This design was run with a modified .lib file in place of the original IHP SG13G2 PDK's. Gate delays, capacitances and power were changed (see the excerpt below), so these are not the results of the original IHP SG13G2. The PDK's .lef, .gds and wire RC files are unchanged.

==> src/rtl/burst_axi_rd_engine_pkg.sv <==
// Shared definitions for the burst read/write engines: AXI field constants
// and the one-hot engine state encoding.
package burst_axi_rd_engine_pkg;

    localparam logic [2:0] SIZE_8B    = 3'b011;
    localparam logic [1:0] BURST_INCR = 2'b01;
    localparam logic [1:0] RESP_OKAY  = 2'b00;

    // One-hot encodings, also used by the write-side engine
    localparam logic [3:0] ENC_IDLE = 4'b0001;
    localparam logic [3:0] ENC_ADDR = 4'b0010;
    localparam logic [3:0] ENC_DATA = 4'b0100;
    localparam logic [3:0] ENC_DONE = 4'b1000;

    typedef enum logic [3:0] {
        ST_IDLE = ENC_IDLE,
        ST_ADDR = ENC_ADDR,
        ST_DATA = ENC_DATA,
        ST_DONE = ENC_DONE
    } state_t;

endpackage

==> src/rtl/burst_axi_rd_engine.sv <==
// Executes one burst command as a single AXI4 INCR read burst and streams
// the returned beats straight through to a valid/ready sink.
module burst_axi_rd_engine
    import burst_axi_rd_engine_pkg::*;
#(
    parameter int ID_W  = 4,
    parameter int AR_ID = 0
) (
    input  logic            clk,
    input  logic            rst_n,
    input  logic            burst_start,
    input  logic [7:0]      burst_len,
    input  logic [63:0]     burst_addr,
    output logic            burst_busy,
    output logic            burst_done,
    output logic            rd_err,
    output logic [63:0]     m_axi_araddr,
    output logic [7:0]      m_axi_arlen,
    output logic [2:0]      m_axi_arsize,
    output logic [1:0]      m_axi_arburst,
    output logic [ID_W-1:0] m_axi_arid,
    output logic            m_axi_arvalid,
    input  logic            m_axi_arready,
    input  logic [63:0]     m_axi_rdata,
    input  logic [1:0]      m_axi_rresp,
    input  logic            m_axi_rlast,
    input  logic [ID_W-1:0] m_axi_rid,
    input  logic            m_axi_rvalid,
    output logic            m_axi_rready,
    output logic [63:0]     dout_data,
    output logic            dout_last,
    output logic            dout_valid,
    input  logic            dout_ready
);

    localparam logic [ID_W-1:0] AR_ID_V = ID_W'(AR_ID);

    state_t      state;
    state_t      state_nxt;
    logic [63:0] araddr_q;
    logic [7:0]  arlen_q;
    logic [7:0]  beat_cnt;
    logic        rd_err_q;
    logic        in_data;
    logic        beat;
    logic        final_beat;
    logic        beat_bad;
    logic        unused_addr_lsbs;

    // Byte offset within the first beat has no meaning for 8-byte beats
    assign unused_addr_lsbs = ^burst_addr[2:0];

    assign in_data    = (state == ST_DATA);
    assign beat       = in_data & m_axi_rvalid & dout_ready;
    assign final_beat = (beat_cnt == 8'd0);
    assign beat_bad   = (m_axi_rresp != RESP_OKAY) | (m_axi_rid != AR_ID_V)
                      | (m_axi_rlast != final_beat);

    always_ff @(posedge clk or negedge rst_n) begin
        if (!rst_n) begin
            state <= ST_IDLE;
        end else begin
            state <= state_nxt;
        end
    end

    // Completion follows our own beat count; rlast is only checked, never trusted
    always_comb begin
        state_nxt     = state;
        burst_busy    = 1'b1;
        burst_done    = 1'b0;
        m_axi_arvalid = 1'b0;
        m_axi_rready  = 1'b0;
        dout_valid    = 1'b0;
        dout_data     = 64'd0;
        dout_last     = 1'b0;
        unique case (state)
            ST_IDLE: begin
                burst_busy = 1'b0;
                if (burst_start) begin
                    state_nxt = ST_ADDR;
                end
            end
            ST_ADDR: begin
                m_axi_arvalid = 1'b1;
                if (m_axi_arready) begin
                    state_nxt = ST_DATA;
                end
            end
            ST_DATA: begin
                m_axi_rready = dout_ready;
                dout_valid   = m_axi_rvalid;
                dout_data    = m_axi_rdata;
                dout_last    = final_beat;
                if (beat && final_beat) begin
                    state_nxt = ST_DONE;
                end
            end
            ST_DONE: begin
                burst_done = 1'b1;
                state_nxt  = ST_IDLE;
            end
            default: begin
                burst_busy = 1'b0;
                state_nxt  = ST_IDLE;
            end
        endcase
    end

    // Command capture; len 0 wraps to arlen 255 for a full 256-beat burst
    always_ff @(posedge clk or negedge rst_n) begin
        if (!rst_n) begin
            araddr_q <= 64'd0;
            arlen_q  <= 8'd0;
            beat_cnt <= 8'd0;
            rd_err_q <= 1'b0;
        end else if ((state == ST_IDLE) && burst_start) begin
            araddr_q <= {burst_addr[63:3], 3'b000};
            arlen_q  <= burst_len - 8'd1;
            beat_cnt <= burst_len - 8'd1;
            rd_err_q <= 1'b0;
        end else if (beat) begin
            beat_cnt <= beat_cnt - 8'd1;
            if (beat_bad) begin
                rd_err_q <= 1'b1;
            end
        end
    end

    assign m_axi_araddr  = araddr_q;
    assign m_axi_arlen   = arlen_q;
    assign m_axi_arsize  = SIZE_8B;
    assign m_axi_arburst = BURST_INCR;
    assign m_axi_arid    = AR_ID_V;
    assign rd_err        = rd_err_q;

endmodule

==> config.mk <==
export PLATFORM = ihp-sg13g2
export DESIGN_NAME = burst_axi_rd_engine
export DESIGN_NICKNAME = d
export VERILOG_FILES = /design/src/rtl/burst_axi_rd_engine_pkg.sv /design/src/rtl/burst_axi_rd_engine.sv
export SDC_FILE = /design/constraint.sdc
export NUM_CORES = 1
export LEC_CHECK = 0
export BUFFER_PORTS_ARGS = -buffer_cell sg13g2_buf_4
export CORE_ASPECT_RATIO = 0.8
export CORE_MARGIN = 20
export CORE_UTILIZATION = 30
export DETAILED_ROUTE_END_ITERATION = 6
export LIB_FILES = /design/modified/sg13g2_stdcell_typ_1p20V_25C.lib
export PLACE_DENSITY = 0.62
export REMOVE_ABC_BUFFERS = 1
export SYNTH_ARGS = -nofsm -noshare
export SYNTH_HDL_FRONTEND = slang
export SYNTH_SLANG_ARGS = --single-unit
==> constraint.sdc <==
create_clock -name clk -period 2.2 [get_ports clk]
set_input_delay 0.66 -clock clk [delete_from_list [all_inputs] [get_ports clk]]
set_output_delay 0.66 -clock clk [all_outputs]
set_load 0.02 [all_outputs]
==> ihp-sg13g2_excerpts/config.mk <==
# Excerpt of ihp-sg13g2/config.mk
# The design's config.mk overrides what is set with ?=.
export DONT_USE_CELLS += \
sg13g2_lgcp_1 \
sg13g2_sighold \
sg13g2_slgcp_1 \
sg13g2_dfrbp_2
export MIN_ROUTING_LAYER    ?= Metal2
export MAX_ROUTING_LAYER    ?= Metal5
==> ihp-sg13g2_excerpts/tech.lef <==
# Excerpt of ihp-sg13g2/lef/sg13g2_tech.lef
LAYER Metal2
  TYPE ROUTING ;
  DIRECTION VERTICAL ;
  PITCH 0.48 ;
  WIDTH 0.20 ;
END Metal2
LAYER Metal3
  TYPE ROUTING ;
  DIRECTION HORIZONTAL ;
  PITCH 0.42 ;
  WIDTH 0.20 ;
END Metal3
LAYER Metal4
  TYPE ROUTING ;
  DIRECTION VERTICAL ;
  PITCH 0.48 ;
  WIDTH 0.20 ;
END Metal4
LAYER Metal5
  TYPE ROUTING ;
  DIRECTION HORIZONTAL ;
  PITCH 0.42 ;
  WIDTH 0.20 ;
END Metal5
# Excerpt of ihp-sg13g2/lef/sg13g2_stdcell.lef
SITE CoreSite
  CLASS CORE ;
  SIZE 0.48 BY 3.78 ;
END CoreSite
==> ihp-sg13g2_excerpts/setRC.tcl <==
# Excerpt of ihp-sg13g2/setRC.tcl
# kohm/um and pF/um, for estimates until the routed wires are extracted.
set_layer_rc -layer Metal2 -resistance 2.53519E-03 -capacitance 1.69121E-04
set_layer_rc -layer Metal3 -resistance 1.54329E-03 -capacitance 1.82832E-04
set_layer_rc -layer Metal4 -resistance 6.31424E-04 -capacitance 1.66454E-04
set_layer_rc -layer Metal5 -resistance 6.84051E-04 -capacitance 8.57431E-05
set_wire_rc -signal -resistance 2.07259E-03 -capacitance 1.73072E-04
set_wire_rc -clock -resistance 2.48603E-03 -capacitance 1.44812E-04
==> ihp-sg13g2_excerpts/modified/cells.lib <==
/* Modified .lib (not the original IHP SG13G2 values) */
/* Excerpt of the modified library that the flow read. Cells: for some kinds of gate, the type with
   the most instances after synthesis of run 1. Some cells of the worst setup path after layout of
   run 1 are included. Delay tables are given for some arcs of that path, cut to the rows and
   columns near its slews and loads. Further tables are examples, with their first few index points
   only. Everything else is left out. */
/* /design/modified/sg13g2_stdcell_typ_1p20V_25C.lib (modified) */
library (sg13g2_stdcell_typ_1p20V_25C) {
  delay_model : table_lookup;
  capacitive_load_unit (1,pf);
  leakage_power_unit : "1pW";
  time_unit : "1ns";
  voltage_unit : "1V";
  nom_voltage : 1.2;
  power_lut_template (POWER_7x7ds1) {
    variable_1 : input_transition_time;
    variable_2 : total_output_net_capacitance;
  }
  lu_table_template (TIMING_DELAY_7x7ds1) {
    variable_1 : input_net_transition;
    variable_2 : total_output_net_capacitance;
  }
  power_lut_template (passive_POWER_7x1ds1) {
    variable_1 : input_transition_time;
  }
  cell (sg13g2_a21oi_1) {
    area : 9.072;
    cell_leakage_power : 176.295;
    pin (Y) {
      direction : "output";
      function : "!((A1*A2)+B1)";
      max_capacitance : 0.3;
      timing () {
        related_pin : "A1";
        timing_sense : negative_unate;
        timing_type : combinational;
        cell_rise (TIMING_DELAY_7x7ds1) {
          index_1 ("0.0186, 0.0966");
          index_2 ("0.001, 0.0234, 0.039");
          values ( \
            "0.073649, 0.280564, 0.421916", \
            "0.114057, 0.331524, 0.473542" \
          );
        }
      }
    }
    pin (A1) {
      direction : "input";
      capacitance : 0.00322489;
    }
    pin (A2) {
      direction : "input";
      capacitance : 0.00326295;
    }
    pin (B1) {
      direction : "input";
      capacitance : 0.00307977;
    }
  }
  cell (sg13g2_and2_1) {
    area : 9.072;
    cell_leakage_power : 214.672;
    pin (X) {
      direction : "output";
      function : "(A*B)";
      max_capacitance : 0.3;
      timing () {
        related_pin : "A";
        timing_sense : positive_unate;
        timing_type : combinational;
        cell_rise (TIMING_DELAY_7x7ds1) {
          index_1 ("0.0186, 0.0966");
          index_2 ("0.001, 0.0234, 0.039");
          values ( \
            "0.08022, 0.163449, 0.21633", \
            "0.11917, 0.203576, 0.256365" \
          );
        }
      }
      internal_power () {
        related_pin : "B";
        rise_power (POWER_7x7ds1) {
          index_1 ("0.0186, 0.0966");
          index_2 ("0.001, 0.0234");
          values ( \
            "0.0112043, 0.0117813", \
            "0.0108508, 0.0113673" \
          );
        }
      }
    }
    pin (A) {
      direction : "input";
      capacitance : 0.00256799;
    }
    pin (B) {
      direction : "input";
      capacitance : 0.00256148;
    }
  }
  cell (sg13g2_buf_1) {
    area : 7.2576;
    cell_leakage_power : 218.428;
    pin (X) {
      direction : "output";
      function : "A";
      max_capacitance : 0.3;
    }
    pin (A) {
      direction : "input";
      capacitance : 0.00321401;
    }
  }
  cell (sg13g2_buf_4) {
    area : 14.5152;
    pin (X) {
      direction : "output";
      function : "A";
      max_capacitance : 1.2;
      timing () {
        related_pin : "A";
        timing_sense : positive_unate;
        timing_type : combinational;
        cell_rise (TIMING_DELAY_7x7ds1) {
          index_1 ("0.0186, 0.0966, 0.174");
          index_2 ("0.001, 0.0936");
          values ( \
            "0.0673196, 0.139148", \
            "0.106934, 0.179886", \
            "0.134966, 0.210267" \
          );
        }
      }
    }
    pin (A) {
      direction : "input";
      capacitance : 0.00525705;
    }
  }
  cell (sg13g2_dfrbpq_1) {
    area : 48.9888;
    cell_leakage_power : 520.726;
    pin (Q) {
      direction : "output";
      function : "IQ";
      max_capacitance : 0.3;
      timing () {
        related_pin : "CLK";
        timing_sense : non_unate;
        timing_type : rising_edge;
        cell_fall (TIMING_DELAY_7x7ds1) {
          index_1 ("0.0186, 0.0966, 0.174");
          index_2 ("0.001, 0.0234");
          values ( \
            "0.178971, 0.242577", \
            "0.222597, 0.286349", \
            "0.251925, 0.315644" \
          );
        }
      }
    }
    pin (CLK) {
      direction : "input";
      capacitance : 0.00321283;
      internal_power () {
        rise_power (passive_POWER_7x1ds1) {
          index_1 ("0.0186, 0.0966");
          values ( \
            "0.0134771, 0.0130058" \
          );
        }
      }
    }
    pin (D) {
      direction : "input";
      capacitance : 0.00164676;
    }
    pin (RESET_B) {
      direction : "input";
      capacitance : 0.00590053;
    }
    ff (IQ,IQN) {
      clear : "RESET_B'";
      clocked_on : "CLK";
      next_state : "D";
    }
  }
  cell (sg13g2_inv_1) {
    area : 5.4432;
    cell_leakage_power : 56.7029;
    pin (Y) {
      direction : "output";
      function : "!(A)";
      max_capacitance : 0.3;
      timing () {
        related_pin : "A";
        timing_sense : negative_unate;
        timing_type : combinational;
        cell_rise (TIMING_DELAY_7x7ds1) {
          index_1 ("0.0186, 0.0966, 0.174");
          index_2 ("0.001, 0.0234, 0.039");
          values ( \
            "0.0226212, 0.0933866, 0.140951", \
            "0.0438167, 0.140117, 0.189576", \
            "0.0544052, 0.177133, 0.232361" \
          );
        }
      }
    }
    pin (A) {
      direction : "input";
      capacitance : 0.0029248;
    }
  }
  cell (sg13g2_mux2_1) {
    area : 18.144;
    cell_leakage_power : 221.705;
    pin (X) {
      direction : "output";
      function : "(!S*A0)+(S*A1)";
      max_capacitance : 0.3;
      timing () {
        related_pin : "A0";
        timing_sense : positive_unate;
        timing_type : combinational;
        cell_rise (TIMING_DELAY_7x7ds1) {
          index_1 ("0.0186, 0.0966");
          index_2 ("0.001, 0.0234");
          values ( \
            "0.106535, 0.201764", \
            "0.154424, 0.250102" \
          );
        }
      }
      internal_power () {
        related_pin : "S";
        rise_power (POWER_7x7ds1) {
          index_1 ("0.0186, 0.0966");
          index_2 ("0.001, 0.0234, 0.039");
          values ( \
            "0.0142505, 0.0148481, 0.0148912", \
            "0.0141071, 0.0146744, 0.0147661" \
          );
        }
      }
    }
    pin (A0) {
      direction : "input";
      capacitance : 0.00272494;
    }
    pin (A1) {
      direction : "input";
      capacitance : 0.00282692;
    }
    pin (S) {
      direction : "input";
      capacitance : 0.0049493;
    }
  }
  cell (sg13g2_nand2_1) {
    area : 7.2576;
    cell_leakage_power : 78.8082;
    pin (Y) {
      direction : "output";
      function : "!(A*B)";
      max_capacitance : 0.3;
      timing () {
        related_pin : "B";
        timing_sense : negative_unate;
        timing_type : combinational;
        cell_fall (TIMING_DELAY_7x7ds1) {
          index_1 ("0.0966, 0.174, 0.3294");
          index_2 ("0.001, 0.0234");
          values ( \
            "0.0632761, 0.174964", \
            "0.0784095, 0.208141", \
            "0.0978731, 0.262441" \
          );
        }
      }
    }
    pin (A) {
      direction : "input";
      capacitance : 0.00357855;
    }
    pin (B) {
      direction : "input";
      capacitance : 0.00369287;
    }
  }
  cell (sg13g2_nor2_1) {
    area : 7.2576;
    cell_leakage_power : 141.799;
    pin (Y) {
      direction : "output";
      function : "!(A+B)";
      max_capacitance : 0.3;
    }
    pin (A) {
      direction : "input";
      capacitance : 0.00331434;
    }
    pin (B) {
      direction : "input";
      capacitance : 0.00318178;
    }
  }
  cell (sg13g2_nor2_2) {
    area : 10.8864;
    pin (Y) {
      direction : "output";
      function : "!(A+B)";
      max_capacitance : 0.3;
      timing () {
        related_pin : "B";
        timing_sense : negative_unate;
        timing_type : combinational;
        cell_rise (TIMING_DELAY_7x7ds1) {
          index_1 ("0.0966, 0.174");
          index_2 ("0.001, 0.0234, 0.039");
          values ( \
            "0.0567434, 0.146566, 0.197918", \
            "0.0683606, 0.177774, 0.233668" \
          );
        }
      }
    }
    pin (A) {
      direction : "input";
      capacitance : 0.00632562;
    }
    pin (B) {
      direction : "input";
      capacitance : 0.00610871;
    }
  }
  cell (sg13g2_o21ai_1) {
    area : 9.072;
    cell_leakage_power : 254.546;
    pin (Y) {
      direction : "output";
      function : "!((A1+A2)*B1)";
      max_capacitance : 0.3;
      timing () {
        related_pin : "A1";
        timing_sense : negative_unate;
        timing_type : combinational;
        cell_rise (TIMING_DELAY_7x7ds1) {
          index_1 ("0.0186, 0.0966, 0.174");
          index_2 ("0.001, 0.0234");
          values ( \
            "0.0949149, 0.31755", \
            "0.135395, 0.363565", \
            "0.161715, 0.402946" \
          );
        }
      }
    }
    pin (A1) {
      direction : "input";
      capacitance : 0.00387728;
    }
    pin (A2) {
      direction : "input";
      capacitance : 0.00384169;
    }
    pin (B1) {
      direction : "input";
      capacitance : 0.00369107;
    }
  }
  cell (sg13g2_or3_1) {
    area : 12.7008;
    cell_leakage_power : 162.158;
    pin (X) {
      direction : "output";
      function : "(A+B+C)";
      max_capacitance : 0.3;
    }
    pin (A) {
      direction : "input";
      capacitance : 0.00241263;
    }
    pin (B) {
      direction : "input";
      capacitance : 0.0023507;
    }
    pin (C) {
      direction : "input";
      capacitance : 0.00223486;
    }
  }
  cell (sg13g2_or4_1) {
    area : 14.5152;
    pin (X) {
      direction : "output";
      function : "(A+B+C+D)";
      max_capacitance : 0.3;
      timing () {
        related_pin : "B";
        timing_sense : positive_unate;
        timing_type : combinational;
        cell_fall (TIMING_DELAY_7x7ds1) {
          index_1 ("0.0186, 0.0966");
          index_2 ("0.001, 0.0234");
          values ( \
            "0.319132, 0.472134", \
            "0.365818, 0.519096" \
          );
        }
      }
    }
    pin (A) {
      direction : "input";
      capacitance : 0.0024067;
    }
    pin (B) {
      direction : "input";
      capacitance : 0.00232235;
    }
    pin (C) {
      direction : "input";
      capacitance : 0.00229188;
    }
    pin (D) {
      direction : "input";
      capacitance : 0.00221553;
    }
  }
  cell (sg13g2_tiehi) {
    area : 7.2576;
    cell_leakage_power : 55.7435;
    pin (L_HI) {
      direction : "output";
      function : "1";
    }
  }
  cell (sg13g2_xnor2_1) {
    area : 14.5152;
    cell_leakage_power : 181.133;
    pin (Y) {
      direction : "output";
      function : "!(A^B)";
      max_capacitance : 0.3;
      timing () {
        related_pin : "A";
        timing_sense : non_unate;
        timing_type : combinational;
        cell_rise (TIMING_DELAY_7x7ds1) {
          index_1 ("0.0186, 0.0966");
          index_2 ("0.001, 0.0234");
          values ( \
            "0.0712589, 0.244204", \
            "0.107339, 0.286344" \
          );
        }
      }
    }
    pin (A) {
      direction : "input";
      capacitance : 0.00550935;
    }
    pin (B) {
      direction : "input";
      capacitance : 0.00498654;
    }
  }
}
(results with the modified .lib)
## Cells and area after synthesis of run 1, for the excerpt's cell types

Instances and area:

| cell type | number | total area (sq um) |
|---|---|---|
| dfrbpq_1 | 82 | 4,017.1 |
| and2_1 | 66 | 598.8 |
| mux2_1 | 61 | 1,106.8 |
| buf_1 | 24 | 174.2 |
| nor2_1 | 13 | 94.3 |
| o21ai_1 | 11 | 99.8 |
| a21oi_1 | 10 | 90.7 |
| nand2_1 | 8 | 58.1 |
| inv_1 | 8 | 43.5 |
| xnor2_1 | 7 | 101.6 |
| or3_1 | 6 | 76.2 |
| buf_4 | 5 | 72.6 |
| or4_1 | 4 | 58.1 |
| tiehi | 1 | 7.3 |
| other types (17) | 38 | 430.0 |
| all cells | 344 | 7,028.9 |

## Slew, load and delay along the final worst setup path of run 1

Loads are pin plus wire capacitance. Wire resistance can move a delay away from a plain table lookup.

- Path kind: register to output
- Clock arrival at the launching flip-flop: 0.3282 ns

Arc by arc:

| cell type | pins | edges | input wire delay (ns) | input transition (ns) | output load (pF) | arc delay (ns) |
|---|---|---|---|---|---|---|
| dfrbpq_1 | CLK->Q | rise->fall | 0.0000 | 0.0291 | 0.0176 | 0.2320 |
| or4_1 | B->X | fall->fall | 0.0002 | 0.0719 | 0.0113 | 0.4214 |
| nor2_2 | B->Y | fall->rise | 0.0001 | 0.1184 | 0.0182 | 0.1329 |
| nand2_1 | B->Y | rise->fall | 0.0003 | 0.1146 | 0.0077 | 0.1014 |
| nor2_1 | B->Y | fall->rise | 0.0000 | 0.0668 | 0.0076 | 0.0996 |
| buf_4 | A->X | rise->rise | 0.0001 | 0.0932 | 0.0284 | 0.1265 |

- Arrival: 1.4436 ns
- Required time: 1.5400 ns
- Slack: 0.0964 ns

(results with the modified .lib)
==> key figures, run 1 <==
Timing
  • Final min period: 2.10 ns
  • Fin crit share: 0.956
  • Worst Skew: 0.00697 ns
  • Slew margin rel.: 0.846
  • Slew @ Worst Pin: approximately 0.39 ns
  • Final setup violation count: 0
  • Fmax: 475 MHz
  • Fin. max-slew vios: 0
  • Max-fanout violation count: 1
  • Hold Fails Final Rpt: 0

Place
  • Post-DP HPWL: about 20,000 µm
  • PortBufs: 285
  • Post-DP Area: 11,400 µm²
  • Final GP Congestion: 0.553

Synthesis
  • Synthesis-stage register bit count: 82
  • Mux share of post-synthesis cell area: 0.157
  • Post-synthesis compound-gate area fraction: 0.0426
  • Synth Flop Type: dfrbpq_1
  • Syn Std Cell Area: roughly 7000 µm²
  • Cell count after synthesis: 344
  • Post-synthesis xor/xnor area fraction: 0.0165
  • Syn_area_per_cell: a little over 20 µm²
  • Cell variety after synth: 31
  • Simple-gate area share of the yosys netlist: 0.167
  • Largest family of logic cells by synthesized area: simple AND/OR/NAND/NOR gates
  • Syn. warnings: 1
  • Register area share after synthesis: 0.572

Final layout
  • Area delta synth->final: 74.9%
  • Final instance area: 12,300 µm²
  • Layout Utilization: 0.544
  • Ant. Diodes: 0
  • Share of cells above drive strength 1: 0.468
  • Layout net count: ~830

Run status
  • Violated checks: fanout limit
  • Status: finished, violations left

Floorplanning
  • Overall die height: 177 µm
  • Die footprint: 37,400 µm²
  • Cell row count: 35
  • Total I/O pin count: ~300
  • Initial Utilization: 0.311
  • Die Wd: 211 µm
  • Core Box Area: 22,600 µm²
  • Tap Cells: 0

Power and ir drop
  • Power per standard cell area: 803 nW/µm²
  • LEAKAGE: 0.891 µW
  • Peak supply drop: around 12 mV

Critical path
  • FF-to-FF path depth: 6
  • CP required: approximately 1.5 ns
  • Reg2reg start: state[2]
  • RR Endpoint: m_axi_araddr[5]
  • Worst Setup SP: beat_cnt[0]
  • Critical path type: flop to output port
  • R2r setup slk: about 0.6 ns
  • Crit path DAT: 1.44 ns
  • CP max FO: 4
  • CP Capture Point: dout_last
  • Critical Path Sink Type: output port
  • CP Launch Type: flop

Routing
  • Vias/cell: approximately 5.2
  • WL final: 22,900 µm
  • Routed wl Metal4: ~140 µm
  • Pre-Repair DR Iteration Count: 4
  • Post-DRT Antenna Nets: 0
  • First-iteration detailed-routing DRC count: roughly 190
  • WL Metal3: 8860 µm
  • Drt wl/cell: 33.1 µm
  • Top sig layer: Metal4
  • # DRC: 0
  • Via count: ~3,600
  • DRT Metal2 WL: 13,900 µm

Flow run
  • Max cap viols: 0

CTS
  • Sink Count: 82
  • Number of hold buffers added after CTS: 0
  • Deepest clock path buffer count: 2
  • Worst skew pair latency: 0.33 ns
  • CTS tree: built
  • Root Buffer: buf_8
  • CTS Buf Count: 17
  • Worst-path clk slew: 0.03 ns
  • H-tree levels: 4

Global route
  • Total GRT Usage: 0.0803
  • Initial antenna violation count: 0
  • Largest net degree at the start of global routing: 17
  • Vias in the first global route: 3,987
  • GRT overflow: 0
  • First-pass GRT wire length: 32,900 µm

Worst hold path
  • Hold Path Class: flop to flop
==> metal layers <==
metal | track usage | up-vias
Metal1 | - | 1898
Metal2 | 0.218 | 1706
Metal3 | 0.116 | 23
Metal4 | 0 | 0
Metal5 | 0 | -
==> layout make-up <==
type,count,area (µm²)
Inverter,8,43.5
Tie cell,12,87.1
Sequential cell,82,4020
Fill cell,1201,10300
Timing Repair Buffer,337,4580
Clock buffer,31,851
Multi-Input combinational cell,222,2720
==> placed cells by master (no fill, tap or decap), types with 2 or more instances in the layout <==
cell type,instances
buf_2,9
a21oi_1,10
tielo,9
buf_1,52
and4_1,3
nand2b_2,2
nor4_1,4
buf_16,16
nor2_1,11
buf_8,2
dfrbpq_1,81
nor2_2,2
a221oi_1,4
buf_4,289
a21o_1,2
inv_1,8
and2_1,66
nor3_1,7
tiehi,3
mux2_1,61
or3_1,6
xnor2_1,7
nand2_1,8
nor2b_1,3
nand2b_1,2
or4_1,4
o21ai_1,11
==> state kept, by name, indices dropped and copies added, names as in the netlist <==
register	cells
m_axi_araddr	61
beat_cnt	8
m_axi_arlen	8
state	4
rd_err	1
==> logic make-up after synthesis <==
logic type,Yosys count
AOI/OAI and AO/OA,29
xor gates and xnor gates,8
and+or+nand+nor,124
muxes,61
buffers and inverters,38
DFF,82
other,2
==> worst max-delay path, stage by stage, from the launching register on <==
cell and delay (ns):
dfrbpq_1 0.23, or4_1 0.42, nor2_2 0.13, nand2_1 0.10, nor2_1 0.10, buf_4 0.13
==> cells in the mapped netlist (2+ instances only) <==
| library cell | number | share of area |
|---|---|---|
| dfrbpq_1 | 82 | 0.57 |
| and2_1 | 66 | 0.085 |
| mux2_1 | 61 | 0.16 |
| buf_1 | 24 | 0.025 |
| nor2_1 | 13 | 0.013 |
| o21ai_1 | 11 | 0.014 |
| a21oi_1 | 10 | 0.013 |
| inv_1 | 8 | 0.0062 |
| nand2_1 | 8 | 0.0083 |
| nor3_1 | 7 | 0.0090 |
| xnor2_1 | 7 | 0.014 |
| or3_1 | 6 | 0.011 |
| buf_4 | 5 | 0.010 |
| a221oi_1 | 4 | 0.0083 |
| nand2b_1 | 4 | 0.0052 |
| nor2b_1 | 4 | 0.0052 |
| nor4_1 | 4 | 0.0062 |
| or4_1 | 4 | 0.0083 |
| and4_1 | 3 | 0.0062 |
| a21o_1 | 2 | 0.0036 |
==> worst min path at each step <==
stage / start / to / slack (ns) / depth (start not counted)
finish: m_axi_arlen[0] / m_axi_arlen[0] / 0.38 / 2
global route: m_axi_arlen[2] / m_axi_arlen[2] / 0.40 / 2
CTS: m_axi_arlen[0] / m_axi_arlen[0] / 0.38 / 2
detailed placement: m_axi_arlen[0] / m_axi_arlen[0] / 0.37 / 2
global placement: m_axi_arlen[0] / m_axi_arlen[0] / 0.38 / 2
floorplan: state[3] / state[0] / 0.36 / 1
==> power breakdown <==
| part | switching [µW] | internal (µW) |
|---|---|---|
| logic | 1070 | 2180 |
| registers | 313 | 3670 |
| clock network | 597 | 2050 |
| total | 1980 | 7900 |
==> repair_timing <==
action | 4_1_cts | 5_1_grt
pin swaps | 1 | 2
endpoints found under the setup margin | 64 | 44
resized for setup | 4 | 9
setup buffers | 2 | 2
==> metrics by stage <==
| step | instances | total power, µW | TNS (ns) | hold WS [ns] | setup slack, ns |
|---|---|---|---|---|---|
| floorplan | 324 | 5620 | -105.24 | 0.365 | -1.20 |
| global placement | 656 | 7210 | 0 | 0.377 | 0.154 |
| detailed placement | 657 | 7250 | -0.0640 | 0.373 | -0.0139 |
| CTS | 690 | 9930 | 0 | 0.384 | 0.00870 |
| global route | 692 | 10200 | -0.00745 | 0.395 | -0.00432 |
| finish | 692 | 9880 | 0 | 0.378 | 0.0964 |
No activity file was read; power rests on OpenSTA's default activity.
==> run 2, diff against run 1 <==
- CORE_UTILIZATION: 30 -> 39
- PLACE_DENSITY: 0.62 -> 0.8
- clock period: 2.2 -> 1.9 ns (I/O delays scaled with it)
(results with the modified .lib)
==> key figures, run 2 (synthesis results as in run 1) <==
CTS
  • Number of hold buffers added after CTS: 0 (unchanged)
  • Sink Count: 82 (unchanged)
  • Deepest clock path buffer count: 2 (unchanged)
  • CTS tree: built
  • Worst-path clk slew: 0.03 ns (about the same)
  • H-tree levels: 4 (unchanged)
  • Root Buffer: buf_8
  • CTS Buf Count: 17 (unchanged)
  • Worst skew pair latency: 0.34 ns (about the same)

Final layout
  • Area delta synth->final: 81.1%
  • Layout net count: 842 (+1.6%)
  • Fillers: 734 (-39%)
  • Finished Layout Cells: 705 (+1.9%)
  • Ant. Diodes: 0 (unchanged)
  • Commonest non-fill, non-tap cell in the layout: buf_4
  • Max reg flops: 61 (unchanged)
  • Layout Utilization: 0.725 (+0.181)
  • Final instance area: 12,700 µm² (+3.5%)
  • Most frequent cells in the layout: 285 x buf_4, 79 x dfrbpq_1, 65 x and2_1
  • Share of cells above drive strength 1: 0.484 (+0.0155)

Critical path
  • CP Launch Type: flop
  • CP required: 1.33 ns (-0.21 ns)
  • FF-to-FF path depth: 7 (+1)
  • Crit path DAT: 1.34 ns (-0.10 ns)
  • CP max FO: 8 (+4)
  • Critical path type: flop to output port
  • Critical Path Sink Type: output port

Timing
  • Fin crit share: 1.01
  • Hold Fails Final Rpt: 0 (unchanged)
  • Final setup violation count: 4 (+4)
  • Slew @ Worst Pin: 0.412 ns (+0.0245 ns)
  • Worst Slack Setup Final: -0.0146 ns (-0.111 ns)
  • Fin. max-slew vios: 0 (unchanged)
  • Fmax: 522 MHz
  • Slew margin rel.: 0.836 (-0.00979)
  • Worst Skew: 0.0227 ns (+0.0158 ns)
  • RSZ-0062 raised after global routing: yes
  • Max-fanout violation count: 1 (unchanged)
  • Final min period: 1.91 ns

Routing
  • Via count: 3,524 (-2.8%)
  • # DRC: 0 (unchanged)
  • Drt wl/cell: 32.5 µm (-1.8%)
  • Vias/cell: 5.00 (-4.6%)
  • Pre-Repair DR Iteration Count: 4 (unchanged)
  • Post-DRT Antenna Nets: 0 (unchanged)
  • First-iteration detailed-routing DRC count: 130 (-30%)
  • WL final: 22,900 µm (about the same)

Run status
  • Violated checks: fanout limit, setup timing
  • Status: finished, violations left

Flow run
  • Max cap viols: 0 (unchanged)

Floorplanning
  • Overall die height: 160 µm (-9.5%)
  • Core Box Area: 17,500 µm² (-22%)
  • Die footprint: 30,400 µm² (-19%)
  • Tap Cells: 0 (unchanged)
  • Initial Utilization: 0.401 (+0.0896)
  • Total I/O pin count: 301 (unchanged)
  • Die Wd: 190 µm (-10%)
  • Cell row count: 31 (-11%)

Place
  • Post-DP Area: 11,500 µm² (+1.1%)
  • Post-DP HPWL: 19,800 µm (-0.77%)
  • Post-place setup slack: -0.00422 ns (+0.00967 ns)
  • PortBufs: 285 (unchanged)
  • Final GP Congestion: 0.656 (+19%)
  • Dpl cells: 660 (+0.46%)

Worst hold path
  • WHS Path Cells: 2 (unchanged)
  • Hold Path Class: flop to flop

Global route
  • Initial antenna violation count: 0 (unchanged)
  • Total GRT Usage: 0.100 (+0.0200)
  • First-pass GRT wire length: 33,000 µm (+0.50%)
  • Largest net degree at the start of global routing: 17 (unchanged)
  • GRT overflow: 0 (unchanged)
  • Vias in the first global route: 3,969 (-0.45%)

Power and ir drop
  • LEAKAGE: 0.598 µW (-33%)
  • Total chip power: 11,600 µW (+17%)
  • Peak supply drop: 11.9 mV (about the same)
  • Power per standard cell area: 912 nW/µm² (+13%)
-- run 2: cell types whose count changed in the layout (fill, tap and decap cells not counted), sizes merged --
cell / previous run / this run
buf: 368 / 381
-- run 2: repair_timing --
| action | 4_1_cts | 5_1_grt |
|---|---|---|
| setup buffers | 13 | 4 |
| setup endpoints to repair | 63 | 68 |
| cloned | 0 | 0 |
| pin swaps | 25 | 41 |
| resized for setup | 22 | 13 |
-- run 2: worst paths after layout --
kind                                      from                to  slack [ns]
worst max-delay path                  state[3]     dout_data[50]       -0.01
worst min-delay path            m_axi_arlen[3]    m_axi_arlen[3]        0.39
worst max register to register        state[2]  m_axi_araddr[39]        0.33
worst min register to register  m_axi_arlen[3]    m_axi_arlen[3]        0.39
max in group asynchronous                rst_n  m_axi_araddr[23]        0.94
min in group asynchronous                rst_n  m_axi_araddr[30]        0.47
-- run 2: through the flow --
step                 TNS, ns  hold WS (ns)
floorplan            -135.90         0.365
global placement           0         0.372
detailed placement  -0.00422         0.380
CTS                   -0.173         0.393
global route           -3.70         0.413
finish               -0.0306         0.387
-- run 2: report_power, final --
group / total (µW) / internal [µW] / switching [µW]
combinational: 3920 / 2650 / 1260
sequential: 4620 / 4250 / 371
clock: 3060 / 2370 / 692
total: 11600 / 9280 / 2330
-- run 2: layout make-up --
| class | instances | area, µm² | share of cell area |
|---|---|---|---|
| inverter | 8 | 45.4 | 0.00356 |
| timing repair buffer | 350 | 5000 | 0.392 |
| multi-input combinational | 222 | 2730 | 0.214 |
| sequential | 82 | 4020 | 0.316 |
| tie | 12 | 87.1 | 0.00684 |
| clock buffer | 31 | 851 | 0.0669 |
-- run 2: layer usage --
metal	wire length, µm	global-route usage	up-vias	part of all wire
Metal5	0	0	-	0
Metal4	162	0	0	0.0071
Metal3	12400	0.186	31	0.54
Metal2	10400	0.218	1563	0.45
Metal1	-	-	1930	-
-- run 2: critical path, cell delays in order, from the launching register on --
cell and delay (ns):
dfrbpq_1 0.20, nand2b_2 0.12, nor2_2 0.13, buf_8 0.11
buf_16 0.07, buf_16 0.07, buf_16 0.07, and2_1 0.12
buf_4 0.11
==> run 3, diff against run 2 <==
- GPL_TIMING_DRIVEN: not set -> 0
- SLEW_MARGIN: not set -> 20
(results with the modified .lib)
==> key figures, run 3 (synthesis results as in run 1) <==
Final layout
  • Area delta synth->final: 80.5%
  • Most frequent cells in the layout: 283 x buf_4, 76 x dfrbpq_1, 66 x buf_1
  • Register area: 4030 µm² (+0.14%)
  • Fillers: 742 (+1.1%)
  • Layout net count: 844 (+0.24%)
  • Commonest non-fill, non-tap cell in the layout: buf_4
  • Multi-input gate area: 2720 µm² (-0.20%)
  • Share of cells above drive strength 1: 0.471 (-0.0127)
  • Max reg flops: 61 (unchanged)
  • Final instance area: 12,700 µm² (-0.34%)
  • Ant. Diodes: 0 (unchanged)

Global route
  • Metal3 Use GR: 0.188 (+0.00216)
  • Top Usage Layer GRT: Metal2
  • Initial antenna violation count: 0 (unchanged)
  • Metal2 global-route usage: 0.207 (-0.0112)
  • Vias in the first global route: 3,934 (-0.88%)
  • Largest net degree at the start of global routing: 17 (unchanged)
  • Total GRT Usage: 0.0985 (-0.00183)
  • GRT overflow: 0 (unchanged)
  • GR Metal4 Demand/Resource: 0 (unchanged)
  • First-pass GRT wire length: 32,600 µm (-1.3%)

Routing
  • Via count: 3,603 (+2.2%)
  • Drt wl/cell: 33.2 µm (+2.2%)
  • WL final: 23,500 µm (+2.5%)
  • Post-DRT Antenna Nets: 0 (unchanged)
  • Pre-Repair DR Iteration Count: 4 (unchanged)
  • First-iteration detailed-routing DRC count: 97 (-25%)
  • WL Metal3: 12,700 µm (+2.7%)
  • DRT Metal2 WL: 10,700 µm (+3.2%)
  • # DRC: 0 (unchanged)
  • Routed wl Metal4: 56 µm (-65%)
  • Vias/cell: 5.10 (+2.0%)

Critical path
  • CP Launch Type: flop
  • R2r setup slk: 0.19 ns (-0.14 ns)
  • Critical Path Sink Type: output port
  • RR Endpoint: m_axi_araddr[14]
  • Reg2reg start: state[2]
  • Critical path type: flop to output port
  • Worst Setup SP: state[1]
  • CP required: 1.33 ns (about the same)
  • FF-to-FF path depth: 7 (unchanged)
  • Crit path DAT: 1.38 ns (+0.04 ns)
  • CP max FO: 7 (-1)

Power and ir drop
  • Net switching power figure: 2320 µW (-0.44%)
  • LEAKAGE: 0.596 µW (-0.34%)
  • Switching Fraction: 0.201 (+0.000207)
  • Clock power share: 0.264 (about the same)
  • Peak supply drop: 32.4 mV (+170%)
  • Combinational fraction of design power: 0.335 (-0.003)
  • Flop pwr share: 0.401 (+0.003)
  • Power per standard cell area: 910 nW/µm² (-0.20%)
  • P_int: 9220 µW (-0.57%)

Floorplanning
  • Core Box Area: 17,500 µm² (unchanged)
  • Die Wd: 190 µm (unchanged)
  • Overall die height: 160 µm (unchanged)
  • Tap Cells: 0 (unchanged)
  • Initial Utilization: 0.401 (unchanged)
  • Cell row count: 31 (unchanged)
  • Die footprint: 30,400 µm² (unchanged)
  • Total I/O pin count: 301 (unchanged)

CTS
  • Worst-path clk slew: 0.03 ns (about the same)
  • Sink Count: 82 (unchanged)
  • CTS tree: built
  • Root Buffer: buf_8
  • Number of hold buffers added after CTS: 0 (unchanged)
  • CTS Buf Count: 17 (unchanged)
  • Worst skew pair latency: 0.32 ns (-0.02 ns)
  • H-tree levels: 4 (unchanged)
  • Deepest clock path buffer count: 2 (unchanged)

Timing
  • Hold slack final: 0.384 ns (-0.00315 ns)
  • Slew @ Worst Pin: 0.448 ns (+0.0366 ns)
  • Slew margin rel.: 0.821 (-0.0146)
  • Fin. max-slew vios: 0 (unchanged)
  • Fmax: 512 MHz (-2.0%)
  • Worst Slack Setup Final: -0.0544 ns (-0.0398 ns)
  • Fin crit share: 1.03 (+0.0210)
  • Final min period: 1.95 ns (+0.0398 ns)
  • Worst Skew: 0.00512 ns (-0.0176 ns)
  • Final setup violation count: 40 (+36)
  • Hold Fails Final Rpt: 0 (unchanged)
  • RSZ-0062 raised after global routing: yes
  • Max-fanout violation count: 1 (unchanged)

Place
  • PortBufs: 285 (unchanged)
  • Post-DP Area: 11,300 µm² (-1.5%)
  • Final GP Congestion: 0.662 (+0.90%)
  • Post-DP HPWL: 19,600 µm (-0.96%)
  • Post-place setup slack: -0.184 ns (-0.180 ns)

Worst hold path
  • WHS Endpoint: m_axi_arlen[0]
  • Hold Path Class: flop to flop
  • WHS Path Cells: 2 (unchanged)
  • HP Start: m_axi_arlen[0]

Run status
  • Violated checks: fanout limit, setup timing
  • Status: finished, violations left

Flow run
  • Max cap viols: 0 (unchanged)
## run 3: metal layers
metal,up-vias,share of wire
Metal4,0,0.0024
Metal1,1933,-
Metal2,1650,0.46
Metal3,20,0.54
Metal5,-,0
## run 3: through the flow
step,TNS (ns),util,instances,power [µW]
final,-0.542,0.723,707,11500
after global routing,-5.25,0.723,707,11900
after CTS,-0.448,0.708,699,11500
after detailed placement,-6.96,0.645,655,8370
after global placement,-226.42,0.626,609,8610
after floorplan,-135.90,-,324,6500
## run 3: critical path, cell delays in order (launching register included)
cell      delay [ns]
dfrbpq_2        0.23
nand2b_2        0.11
nor2_2          0.05
buf_2           0.09
buf_8           0.08
buf_16          0.07
or3_1           0.30
buf_4           0.12
## run 3: area by class of cell
cell class / count / share of cell area
clock buffer: 31 / 0.0671
multi-input combinational: 222 / 0.215
tie: 12 / 0.00687
inverter: 8 / 0.00358
sequential: 82 / 0.318
timing repair buffer: 352 / 0.390
## run 3: how the worst max path moves through the flow
stage	slack (ns)	endpoint	cells after the start
after floorplan	-1.41	beat_cnt[3]	4
after global placement	-2.20	beat_cnt[4]	5
after detailed placement	-0.18	m_axi_araddr[39]	8
after CTS	-0.05	burst_busy	7
after global routing	-0.12	burst_busy	7
final	-0.05	burst_busy	7
## run 3: timing repair
item,in CTS,in global routing
setup buffers,13,10
pin swaps,11,28
endpoints found under the setup margin,68,63
gates cloned,0,0
gates resized for setup,33,20
## run 3: power groups by stage
stage	Clock, µW	Combinational (µW)	Sequential, µW
after floorplan	0	1580	4920
after global placement	0	4000	4610
after detailed placement	0	3740	4630
after CTS	3080	3810	4640
after global routing	3150	4040	4710
final	3050	3860	4630
